[src/rtl/dmem_access_ctrl_if.sv]
// Bundle of execute-stage request, memory-stage response and data-memory
// handshake signals seen by dmem_access_ctrl.
interface dmem_access_ctrl_if;
  logic        req_valid;
  logic        MemRead;
  logic        MemWrite;
  logic [15:0] addr;
  logic [15:0] writedata;
  logic        halt;
  logic        stall;
  logic        done;
  logic [15:0] readData;
  logic        err;
  logic        mem_enable;
  logic        mem_wr;
  logic [15:0] mem_addr;
  logic [15:0] mem_data_in;
  logic        mem_createdump;
  logic        mem_busy;
  logic        mem_done;
  logic [15:0] mem_data_out;

  // Controller view
  modport slave (
    input  req_valid, MemRead, MemWrite, addr, writedata, halt,
           mem_busy, mem_done, mem_data_out,
    output stall, done, readData, err,
           mem_enable, mem_wr, mem_addr, mem_data_in, mem_createdump
  );

  // Pipeline plus memory view
  modport master (
    output req_valid, MemRead, MemWrite, addr, writedata, halt,
           mem_busy, mem_done, mem_data_out,
    input  stall, done, readData, err,
           mem_enable, mem_wr, mem_addr, mem_data_in, mem_createdump
  );
endinterface

[src/rtl/dmem_access_ctrl.sv]
// Multi-cycle data-memory access controller: latches one load/store, issues
// it with a busy/done handshake, stalls the pipeline until completion,
// flags unaligned accesses and sequences the halt-time memory dump.
// Optional feature macro: DMEM_TIMEOUT_EN (abort a WAIT that lasts
// TIMEOUT_CYCLES cycles without mem_done, reporting err).
module dmem_access_ctrl #(
  parameter int unsigned TIMEOUT_CYCLES = 15,
  parameter int unsigned CNT_W          = 4
) (
  input logic              clk,
  input logic              rst,
  dmem_access_ctrl_if.slave bus
);

  typedef enum logic [2:0] {
    IDLE,
    ISSUE,
    WAIT,
    RESP,
    HALTED
  } state_t;

  state_t      state_q, state_d;
  logic        wr_q;
  logic        err_q;
  logic        dumped_q;
  logic [15:0] addr_q;
  logic [15:0] data_q;
  logic [15:0] read_q;

  logic        req_mem;
  logic        accept;
  logic        unaligned;
  logic        timeout_hit;

  if (TIMEOUT_CYCLES == 0 || (TIMEOUT_CYCLES >> CNT_W) != 0) begin : g_bad_cfg
    $error("dmem_access_ctrl: CNT_W too narrow for TIMEOUT_CYCLES");
  end

  assign req_mem   = bus.req_valid & (bus.MemRead | bus.MemWrite);
  assign accept    = (state_q == IDLE) & req_mem & ~bus.addr[0];
  assign unaligned = (state_q == IDLE) & req_mem &  bus.addr[0];

`ifdef DMEM_TIMEOUT_EN
  logic [CNT_W-1:0] cnt_q;

  // Abort on the WAIT cycle whose increment would bring the count to TIMEOUT_CYCLES
  assign timeout_hit = (state_q == WAIT) & ~bus.mem_done &
                       (cnt_q == CNT_W'(TIMEOUT_CYCLES - 1));

  // Wait counter: cleared when the memory accepts, saturating count of idle WAIT cycles
  always_ff @(posedge clk) begin
    if (rst) begin
      cnt_q <= '0;
    end else if (state_q == ISSUE && !bus.mem_busy) begin
      cnt_q <= '0;
    end else if (state_q == WAIT && !bus.mem_done && cnt_q != '1) begin
      cnt_q <= cnt_q + CNT_W'(1);
    end
  end
`else
  assign timeout_hit = 1'b0;
`endif

  // State register
  always_ff @(posedge clk) begin
    if (rst) begin
      state_q <= IDLE;
    end else begin
      state_q <= state_d;
    end
  end

  // Next-state decode and handshake outputs
  always_comb begin
    state_d            = state_q;
    bus.stall          = accept;
    bus.done           = 1'b0;
    bus.err            = 1'b0;
    bus.mem_enable     = 1'b0;
    bus.mem_wr         = 1'b0;
    bus.mem_addr       = addr_q;
    bus.mem_data_in    = data_q;
    bus.mem_createdump = 1'b0;
    bus.readData       = read_q;
    case (state_q)
      IDLE: begin
        if (accept) begin
          state_d = ISSUE;
        end else if (unaligned) begin
          state_d = RESP;
        end else if (bus.halt) begin
          state_d = HALTED;
        end
      end
      ISSUE: begin
        bus.stall      = 1'b1;
        bus.mem_enable = 1'b1;
        bus.mem_wr     = wr_q;
        if (!bus.mem_busy) begin
          state_d = WAIT;
        end
      end
      WAIT: begin
        bus.stall = 1'b1;
        if (bus.mem_done || timeout_hit) begin
          state_d = RESP;
        end
      end
      RESP: begin
        bus.done = 1'b1;
        bus.err  = err_q;
        state_d  = bus.halt ? HALTED : IDLE;
      end
      HALTED: begin
        bus.mem_createdump = ~dumped_q;
      end
      default: begin
        state_d = IDLE;
      end
    endcase
  end

  // Request latch, error flag, load data capture and one-shot dump tracking
  always_ff @(posedge clk) begin
    if (rst) begin
      wr_q     <= 1'b0;
      err_q    <= 1'b0;
      dumped_q <= 1'b0;
      addr_q   <= '0;
      data_q   <= '0;
      read_q   <= '0;
    end else begin
      if (accept) begin
        addr_q <= bus.addr;
        data_q <= bus.writedata;
        wr_q   <= bus.MemWrite;
        err_q  <= 1'b0;
      end
      if (unaligned || timeout_hit) begin
        err_q <= 1'b1;
      end
      if (state_q == WAIT && bus.mem_done && !wr_q) begin
        read_q <= bus.mem_data_out;
      end
      dumped_q <= (state_q == HALTED);
    end
  end

endmodule

[src/flat_wrapper.sv]
// flat-port wrapper written by rule: the top's interface ports become plain ports
module dmem_access_ctrl_flat 
#(
  parameter int unsigned TIMEOUT_CYCLES = 15,
  parameter int unsigned CNT_W          = 4
)
  (clk, rst, bus_req_valid, bus_MemRead, bus_MemWrite, bus_addr, bus_writedata, bus_halt, bus_mem_busy, bus_mem_done, bus_mem_data_out, bus_stall, bus_done, bus_readData, bus_err, bus_mem_enable, bus_mem_wr, bus_mem_addr, bus_mem_data_in, bus_mem_createdump);
  dmem_access_ctrl_if bus_i ();
  input logic clk;
  input logic rst;
  input wire logic [$bits(bus_i.req_valid)-1:0] bus_req_valid;
  input wire logic [$bits(bus_i.MemRead)-1:0] bus_MemRead;
  input wire logic [$bits(bus_i.MemWrite)-1:0] bus_MemWrite;
  input wire logic [$bits(bus_i.addr)-1:0] bus_addr;
  input wire logic [$bits(bus_i.writedata)-1:0] bus_writedata;
  input wire logic [$bits(bus_i.halt)-1:0] bus_halt;
  input wire logic [$bits(bus_i.mem_busy)-1:0] bus_mem_busy;
  input wire logic [$bits(bus_i.mem_done)-1:0] bus_mem_done;
  input wire logic [$bits(bus_i.mem_data_out)-1:0] bus_mem_data_out;
  output wire logic [$bits(bus_i.stall)-1:0] bus_stall;
  output wire logic [$bits(bus_i.done)-1:0] bus_done;
  output wire logic [$bits(bus_i.readData)-1:0] bus_readData;
  output wire logic [$bits(bus_i.err)-1:0] bus_err;
  output wire logic [$bits(bus_i.mem_enable)-1:0] bus_mem_enable;
  output wire logic [$bits(bus_i.mem_wr)-1:0] bus_mem_wr;
  output wire logic [$bits(bus_i.mem_addr)-1:0] bus_mem_addr;
  output wire logic [$bits(bus_i.mem_data_in)-1:0] bus_mem_data_in;
  output wire logic [$bits(bus_i.mem_createdump)-1:0] bus_mem_createdump;
  assign bus_i.req_valid = bus_req_valid;
  assign bus_i.MemRead = bus_MemRead;
  assign bus_i.MemWrite = bus_MemWrite;
  assign bus_i.addr = bus_addr;
  assign bus_i.writedata = bus_writedata;
  assign bus_i.halt = bus_halt;
  assign bus_i.mem_busy = bus_mem_busy;
  assign bus_i.mem_done = bus_mem_done;
  assign bus_i.mem_data_out = bus_mem_data_out;
  assign bus_stall = bus_i.stall;
  assign bus_done = bus_i.done;
  assign bus_readData = bus_i.readData;
  assign bus_err = bus_i.err;
  assign bus_mem_enable = bus_i.mem_enable;
  assign bus_mem_wr = bus_i.mem_wr;
  assign bus_mem_addr = bus_i.mem_addr;
  assign bus_mem_data_in = bus_i.mem_data_in;
  assign bus_mem_createdump = bus_i.mem_createdump;
  dmem_access_ctrl #(.TIMEOUT_CYCLES(TIMEOUT_CYCLES), .CNT_W(CNT_W)) u_core (.clk(clk), .rst(rst), .bus(bus_i));
endmodule
[config.mk]
export PLATFORM = asap7
export DESIGN_NAME = dmem_access_ctrl_flat
export DESIGN_NICKNAME = d
export VERILOG_FILES = /design/src/rtl/dmem_access_ctrl_if.sv /design/src/rtl/dmem_access_ctrl.sv /design/src/flat_wrapper.sv
export SDC_FILE = /design/constraint.sdc
export NUM_CORES = 1
export LEC_CHECK = 0
export ABC_AREA = 1
export BUFFER_PORTS_ARGS = -buffer_cell BUFx2_ASAP7_75t_R
export CORE_MARGIN = 2
export CORE_UTILIZATION = 40
export CORNER = TC
export CTS_BUF_LIST = BUFx8_ASAP7_75t_R
export CTS_CLUSTER_SIZE = 16
export DETAILED_ROUTE_END_ITERATION = 7
export PLACE_DENSITY = 0.68
export SLEW_MARGIN = 20
export SYNTH_ARGS = -nofsm -noshare
export SYNTH_HDL_FRONTEND = slang
export SYNTH_SLANG_ARGS = --single-unit
[constraint.sdc]
# times in ps, capacitances in fF
create_clock -name clk -period 280 [get_ports clk]
set_input_delay 42 -clock clk [delete_from_list [all_inputs] [get_ports clk]]
set_output_delay 42 -clock clk [all_outputs]
set_load 3 [all_outputs]
==> results of run 1 <==
-- worst max-delay path, cell delays in order, from the launching register on --
cell and delay (ps):
DFFHQNx1 63, BUFx3 26, BUFx3 22, NOR2x1 14, NOR2x1 14, NAND2x1 17
BUFx3 22
-- power by group --
part / switching, uW / leakage (uW) / total (uW) / internal (uW)
combinational: 204 / 0.0281 / 351 / 147
sequential: 33.3 / 0.0120 / 345 / 311
clock: 74.9 / 0.00159 / 151 / 76.0
total: 313 / 0.0417 / 847 / 534
-- logic make-up (layout without fill, tap and decap cells) --
family                 Yosys count  in the layout  synth area share (%)
buffers and inverters           84            195                  14.2
and+or+nand+nor                 30             30                  9.21
DFF                             54             54                  43.2
AOI/OAI and AO/OA              104            104                  33.3
-- cell usage after synthesis (2+ instances only) --
cell type   n
INVx1      61
AOI21x1    52
DFFHQNx1   54
BUFx3       8
BUFx4f      3
NAND3x1     4
NAND2x2     2
BUFx6f      3
AND2x2      3
BUFx12f     2
NOR2x1      8
NAND2x1     5
BUFx2       5
NOR2x2      2
AND3x1      2
OAI21x1    48
-- repair_timing --
action	4_1_cts	5_1_grt
pin swaps	2	2
resized for setup	2	3
hold buffers	0	0
setup buffers	3	2
endpoints found under the setup margin	1	2
endpoints found under the hold margin	0	0
-- flip-flops by register name, summed over array words and instances (netlist names) --
signal	flops
u_core.wr_q	1
u_core.bus.mem_addr	16
u_core.bus.mem_data_in	16
u_core.err_q	1
u_core.bus.readData	16
u_core.dumped_q	1
u_core.state_q	3
-- cell type report --
type	instances	share of cell area, %
Sequential cell	54	33.4
Clock inverter	2	0.309
Multi-Input combinational cell	134	33.2
Tap cell	68	4.20
Timing Repair Buffer	124	20.6
Inverter	63	6.00
Clock buffer	6	2.23
-- layout by cell type (no fill, tap or decap), types with 3 or more instances in the layout --
cell	instances
BUFx2	108
INVx1	60
DFFHQNx1	54
AOI21x1	52
OAI21x1	48
BUFx3	8
BUFx6f	8
NOR2x1	7
BUFx8	6
NAND2x1	5
NAND3x1	4
NOR2x2	3
AND2x2	3
-- metrics by stage --
step           utilization (%)  area, um^2  total power, uW
2_1_floorplan                -        36.4              612
3_3_place_gp              52.1        45.2              683
3_5_place_dp              52.1        45.2              686
4_1_cts                   53.9        46.8              839
5_1_grt                   54.4        47.2              878
6_report                  54.4        47.2              847
-- worst paths after layout --
check | depth (start not counted) | end | slack, ps
max | 6 | bus_stall | 8
min | 3 | u_core.bus.mem_data_in[5] | 13
max reg2reg | 9 | u_core.bus.mem_data_in[15] | 29
min reg2reg | 1 | u_core.bus.mem_data_in[9] | 52
-- routing by layer --
| layer | vias to the layer above | global-route usage, % | part of all wire (%) |
|---|---|---|---|
| M7 | - | 0 | 0 |
| M6 | 0 | 0 | 0 |
| M5 | 0 | 2.91 | 9.1 |
| M4 | 61 | 2.91 | 12 |
| M3 | 135 | 9.46 | 42 |
| M2 | 1246 | 10.7 | 37 |
| M1 | 1068 | - | - |
==> impl_metrics.ini, run 1 <==
[critical_path]
cp-start-kind = flip-flop
endpoint_kind = primary output
required_ps = 238
r2r-start = u_core.state_q[2]
cp-startpoint = u_core.state_q[1]
arrival_ps = 230
cp_max_fo = 4
path_class = reg2out

[detailed_routing]
totalWireLength_um = 781
viasPerCell = 5.57
firstDrtPassIters = 3
routedWlPerCell_um = 1.73
num_vias = 2510
route.m4.wl_um = 93
drcViolationCount = 0
dr_wl_m3_um = 330
m2Wirelength_um = 286
drt_iter0_drc = 10
drtAntennaViolNets = 0

[floorplanning]
start_util_pct = 42.0
dieWidth_um = 13.5
dieArea_um2 = 183
io_pins = 110
die_height_um = 13.5
core_um2 = 86.8
rows = 34

[placed_design]
dp.cells = 438
place_congestion = 0.530
dp_hpwl_um = 666
pre_cts_ws_ps = 33.1
placement.io_buffers = 109

[layout]
seq_area_um2 = 15.7
diodes = 0
num-fill-cells = 478
drive_gt1_share_pct = 38.4
area_growth_pct = 29.5
final_cells = 451
fin_nets = 438
multi_input_area_um2 = 15.7

[timing]
worst_pin_slew_ps = 121
timing.hold.ws_ps = 13.1
fmax_mhz = 3670
finalHoldViolCount = 0
setup_tns_ps = 0
finalWorstPathRequiredPeriod_ps = 272
slew_violations = 0
relSlewSlack_pct = 62.1
fin_ws_ps = 7.85
setup_viol = 0
fin_crit_sh_pct = 97.2
clock_skew_ps = 2.32

[synth]
ys_warn_count = 1
ys_seq_area_share_pct = 43.2
syn_avg_cell_area_um2 = 0.134
ys_top_cells_by_area = DFFHQNx1 43%, AOI21x1 17%, OAI21x1 15%
ys_types = 26
synth_area_um2 = 36.4
ys.flop_type = DFFHQNx1
ys_seq_elements = 54
synth_nets = 328
synth_top_area_share_pct = 43.2
synth_cells = 272
ys_async_sr_fraction_pct = 0
yosys.area.top_type = DFFHQNx1

[clock_network]
clockRootBuffer = BUFx8
cts_buffers = 5
clk_pin_slew_ps = 20
clock_latency_ps = 49
cts_tree = built
clock-sinks = 54
ctsLongestPathBuffers = 2
cts.htree.levels = 2

[global_route]
grt_usage_pct = 5.26
grt_max_degree = 33
grt_first_pass_wirelength_um = 1250
overflow = 0
grt_pass1_vias = 2515

[power_and_ir_drop]
power_leakage_uw = 0.0417
powerDensity_nw_per_um2 = 18000
ir_drop_mv = 4.87

[hold_path]
min_path_type = in2reg
hold_start = bus_writedata[5]

[status]
status = complete, no violations

[flow_run]
cap_violations = 0
Power figures use the tool's default switching activity.
==> run 2: changes to the inputs <==
Settings changed: CORE_MARGIN 2 to default.
==> impl_metrics.ini, run 2 (synthesis gave the netlist of run 1 again) <==
[status]
status = complete, no violations

[placed_design]
pre_cts_ws_ps = 32.6
dp.cells = 441
placement.io_buffers = 109
placed_area_um2 = 45.7
place_congestion = 0.543
dp_hpwl_um = 548

[layout]
num-fill-cells = 512
final_cells = 454
multi_input_area_um2 = 15.7
fin_nets = 439
final_cell_area_um2 = 47.6
layout_common_cells = 108 x BUFx2, 59 x INVx1, 54 x DFFHQNx1, 52 x AOI21x1, 48 x OAI21x1
seq_area_um2 = 15.7
diodes = 0
final_common_cell = BUFx2
area_growth_pct = 30.8
drive_gt1_share_pct = 39.1

[power_and_ir_drop]
p_total_uw = 849
seqPwrFrac_pct = 40.7
powerDensity_nw_per_um2 = 17800
ir_drop_mv = 4.69
p_sw_uw = 314
switching_share_pct = 36.9
intPower_uw = 535
power_leakage_uw = 0.0423
power.share.clock_pct = 17.7
p_comb_share_pct = 41.6

[timing]
finalWorstPathRequiredPeriod_ps = 272
relSlewSlack_pct = 77.8
rsz0062_at_grt = yes
setup_viol = 0
fmax_mhz = 3680
slew_violations = 0
clock_skew_ps = 2.50
fin_crit_sh_pct = 97.0
worst_pin_slew_ps = 71.2
setup_tns_ps = 0
fin_ws_ps = 8.39
finalHoldViolCount = 0

[floorplanning]
dieWidth_um = 11.5
rows = 35
die_height_um = 11.5
start_util_pct = 40.6
io_pins = 110
dieArea_um2 = 133
core_um2 = 89.8

[clock_network]
ctsHoldBuffers = 0
ctsLongestPathBuffers = 2
clock-sinks = 54
cts_buffers = 5
clockRootBuffer = BUFx8
clk_pin_slew_ps = 20
cts_tree = built
clock_latency_ps = 49
cts.htree.levels = 2

[detailed_routing]
viasPerCell = 5.56
m2Wirelength_um = 261
drtAntennaViolNets = 0
drcViolationCount = 0
dr_wl_m3_um = 283
routedWlPerCell_um = 1.46
totalWireLength_um = 664
drt_iter0_drc = 42
route.m4.wl_um = 64
num_vias = 2525
top_layer_used = M5
firstDrtPassIters = 2

[critical_path]
critPathMaxStageDelay_ps = 61
path_class = reg2out
cp-start-kind = flip-flop
arrival_ps = 230
cp_max_fo = 6
endpoint_kind = primary output
required_ps = 238
crit_path_top_delay_cell = DFFHQNx1
cp_cell_sequence = BUFx3, NAND2x1, NOR2x2, NOR2x1, NAND2x1, BUFx3

[flow_run]
cap_violations = 0

[global_route]
grt_first_pass_wirelength_um = 1110
grt_pass1_vias = 2585
grt_usage_pct = 6.32
overflow = 0
grt_max_degree = 33

[hold_path]
min_path_type = in2reg
==> run 2: power by group through the flow <==
| stage | sequential [uW] | clock [uW] | combinational [uW] |
|---|---|---|---|
| after global routing | 348 | 159 | 372 |
| final | 345 | 150 | 353 |
| after detailed placement | 356 | 0 | 328 |
| after CTS | 346 | 153 | 342 |
| after global placement | 355 | 0 | 326 |
| after floorplan | 349 | 0 | 263 |
==> run 2: area by class of cell <==
| class | count | area share, % |
|---|---|---|
| repair buffers | 125 | 21.2 |
| multi-input cells | 134 | 33.0 |
| clock buffers | 6 | 2.20 |
| inverters | 63 | 5.97 |
| well taps | 70 | 4.28 |
| flip-flops and latches | 54 | 33.0 |
| clock inverters | 2 | 0.306 |
==> run 2: final timing paths <==
check | start | endpoint | slack, ps | cells past startpoint
max | u_core.state_q[0] | bus_stall | 8 | 6
min | bus_writedata[13] | u_core.bus.mem_data_in[13] | 12 | 3
max reg2reg | u_core.state_q[1] | u_core.bus.mem_addr[10] | 27 | 9
min reg2reg | u_core.bus.readData[5] | u_core.bus.readData[5] | 52 | 1
==> run 2: timing repair <==
action | CTS | global route
endpoints found under the setup margin | 1 | 2
gates resized for setup | 3 | 6
setup buffers | 3 | 2
pin swaps | 1 | 3
==> run 2: through the flow <==
| stage | util [%] | hold slack (ps) |
|---|---|---|
| 6_report | 53.1 | 11.5 |
| 2_1_floorplan | - | 48.3 |
| 3_3_place_gp | 50.8 | 52.3 |
| 4_1_cts | 52.5 | 11.7 |
| 3_5_place_dp | 50.8 | 52.9 |
| 5_1_grt | 53.1 | 11.3 |
==> run 2: layer usage <==
layer  global-route usage [%]  vias to the layer above
M7                          0                        -
M6                          0                        0
M5                       3.59                        0
M4                       3.26                       61
M3                       11.2                      144
M2                       13.3                     1250
M1                          -                     1070
==> run 2: critical path: cells and delay by family, from the launching register on <==
family / cells / cell delay, ps
buffers and inverters: 2 / 56
DFF: 1 / 61
and+or+nand+nor: 4 / 62
==> run 3: changes to the inputs <==
Settings changed: CTS_BUF_LIST BUFx8_ASAP7_75t_R to default, CTS_CLUSTER_SIZE 16 to 30.
==> impl_metrics.ini, run 3 (synthesis gave the netlist of run 1 again) <==
[detailed_routing]
drcViolationCount = 0
drt_iter0_drc = 24
num_vias = 2755
routedWlPerCell_um = 1.40
viasPerCell = 5.41
totalWireLength_um = 712
drtAntennaViolNets = 0
firstDrtPassIters = 3

[timing]
fin_crit_sh_pct = 99.8
fmax_mhz = 3580
slew_violations = 0
clock_skew_ps = 6.40
setup_viol = 0
finalHoldViolCount = 0
relSlewSlack_pct = 77.7
timing.hold.ws_ps = 7.88
finalWorstPathRequiredPeriod_ps = 280
rsz0062_at_grt = yes
worst_pin_slew_ps = 71.4
fin_ws_ps = 0.479

[hold_path]
min_path_type = in2reg

[placed_design]
placement.io_buffers = 109
place_congestion = 0.543
dp.cells = 441
pre_cts_ws_ps = 32.6
dp_hpwl_um = 548

[critical_path]
arrival_ps = 238
cp_max_fo = 3
required_ps = 238
path_class = reg2out
cp-start-kind = flip-flop
endpoint_kind = primary output

[global_route]
grt_usage_pct = 6.79
overflow = 0
grt_first_pass_wirelength_um = 1210
grt_pass1_vias = 2880
grt_max_degree = 33

[clock_network]
cts_tree = built
cts_buffers = 5
clock-sinks = 54
clockRootBuffer = BUFx2
cts.htree.levels = 2
clock_latency_ps = 58
clk_pin_slew_ps = 48
ctsLongestPathBuffers = 2

[status]
status = complete, no violations

[layout]
final_common_cell = BUFx2
layout_common_cells = 156 x BUFx2, 59 x INVx1, 54 x DFFHQNx1, 52 x AOI21x1, 48 x OAI21x1
diodes = 0
drive_gt1_share_pct = 47.4
num-fill-cells = 472
final_cells = 509
fin_nets = 494
area_growth_pct = 43.7

[floorplanning]
io_pins = 110
dieWidth_um = 11.5
die_height_um = 11.5
start_util_pct = 40.6
rows = 35
core_um2 = 89.8
dieArea_um2 = 133

[flow_run]
cap_violations = 0

[power_and_ir_drop]
ir_drop_mv = 4.48
powerDensity_nw_per_um2 = 16900
power_leakage_uw = 0.0483
-- run 3: cell count changes in the layout (fill, tap and decap cells not counted), sizes merged --
cell	previous run	this run
BUF	131	188
INV	65	63
-- run 3: metrics by stage --
| step | instance area [um^2] | setup TNS [ps] | utilization [%] | total power (uW) |
|---|---|---|---|---|
| after floorplan | 36.4 | 0 | - | 612 |
| after global placement | 45.7 | 0 | 50.8 | 681 |
| after detailed placement | 45.7 | 0 | 50.8 | 684 |
| after CTS | 51.8 | -2.80 | 57.7 | 878 |
| after global routing | 52.3 | -29.4 | 58.3 | 915 |
| final | 52.3 | 0 | 58.3 | 884 |
-- run 3: final timing paths --
path	slack, ps	startpoint	endpoint	cells after the start
worst max register to register	16	u_core.state_q[1]	u_core.bus.mem_data_in[0]	9
worst min-delay path	8	bus_halt	u_core.state_q[2]	3
worst min register to register	51	u_core.bus.readData[5]	u_core.bus.readData[5]	1
worst max-delay path	0.5	u_core.state_q[1]	bus_stall	6
-- run 3: layout make-up --
type,instances,area (um^2),share of cell area [%]
Clock buffer,8,1.12,2.15
Inverter,63,2.86,5.46
Multi-Input combinational cell,134,16.0,30.5
Sequential cell,54,15.7,30.1
Tap cell,70,2.04,3.90
Timing Repair Buffer,180,14.6,27.9
-- run 3: worst max-delay path: stages (launching register included) --
cell and delay, ps:
DFFHQNx1 72, BUFx3 30, BUFx6f 19, NOR2x2 12, NOR2x2 14, NAND2x2 13
BUFx6f 18
-- run 3: what timing repair did --
| item | in CTS | in global routing |
|---|---|---|
| setup endpoints to repair | 3 | 6 |
| pin swaps | 4 | 1 |
| setup buffers | 9 | 3 |
| resized for setup | 17 | 9 |
| hold endpoints to repair | 49 | 0 |
| hold buffers | 48 | 0 |
-- run 3: power by group --
group / total (uW) / switching, uW / internal [uW]
Clock: 147 / 71.9 / 75.0
Sequential: 343 / 33.9 / 309
Combinational: 393 / 217 / 176
-- run 3: metal layers --
layer / GRT usage, % / vias up / wire length [um]
M7: 0 / - / 0
M6: 0 / 0 / 0
M5: 3.22 / 0 / 50
M4: 3.08 / 65 / 68
M3: 13.2 / 156 / 326
M2: 13.9 / 1354 / 268
M1: - / 1180 / -
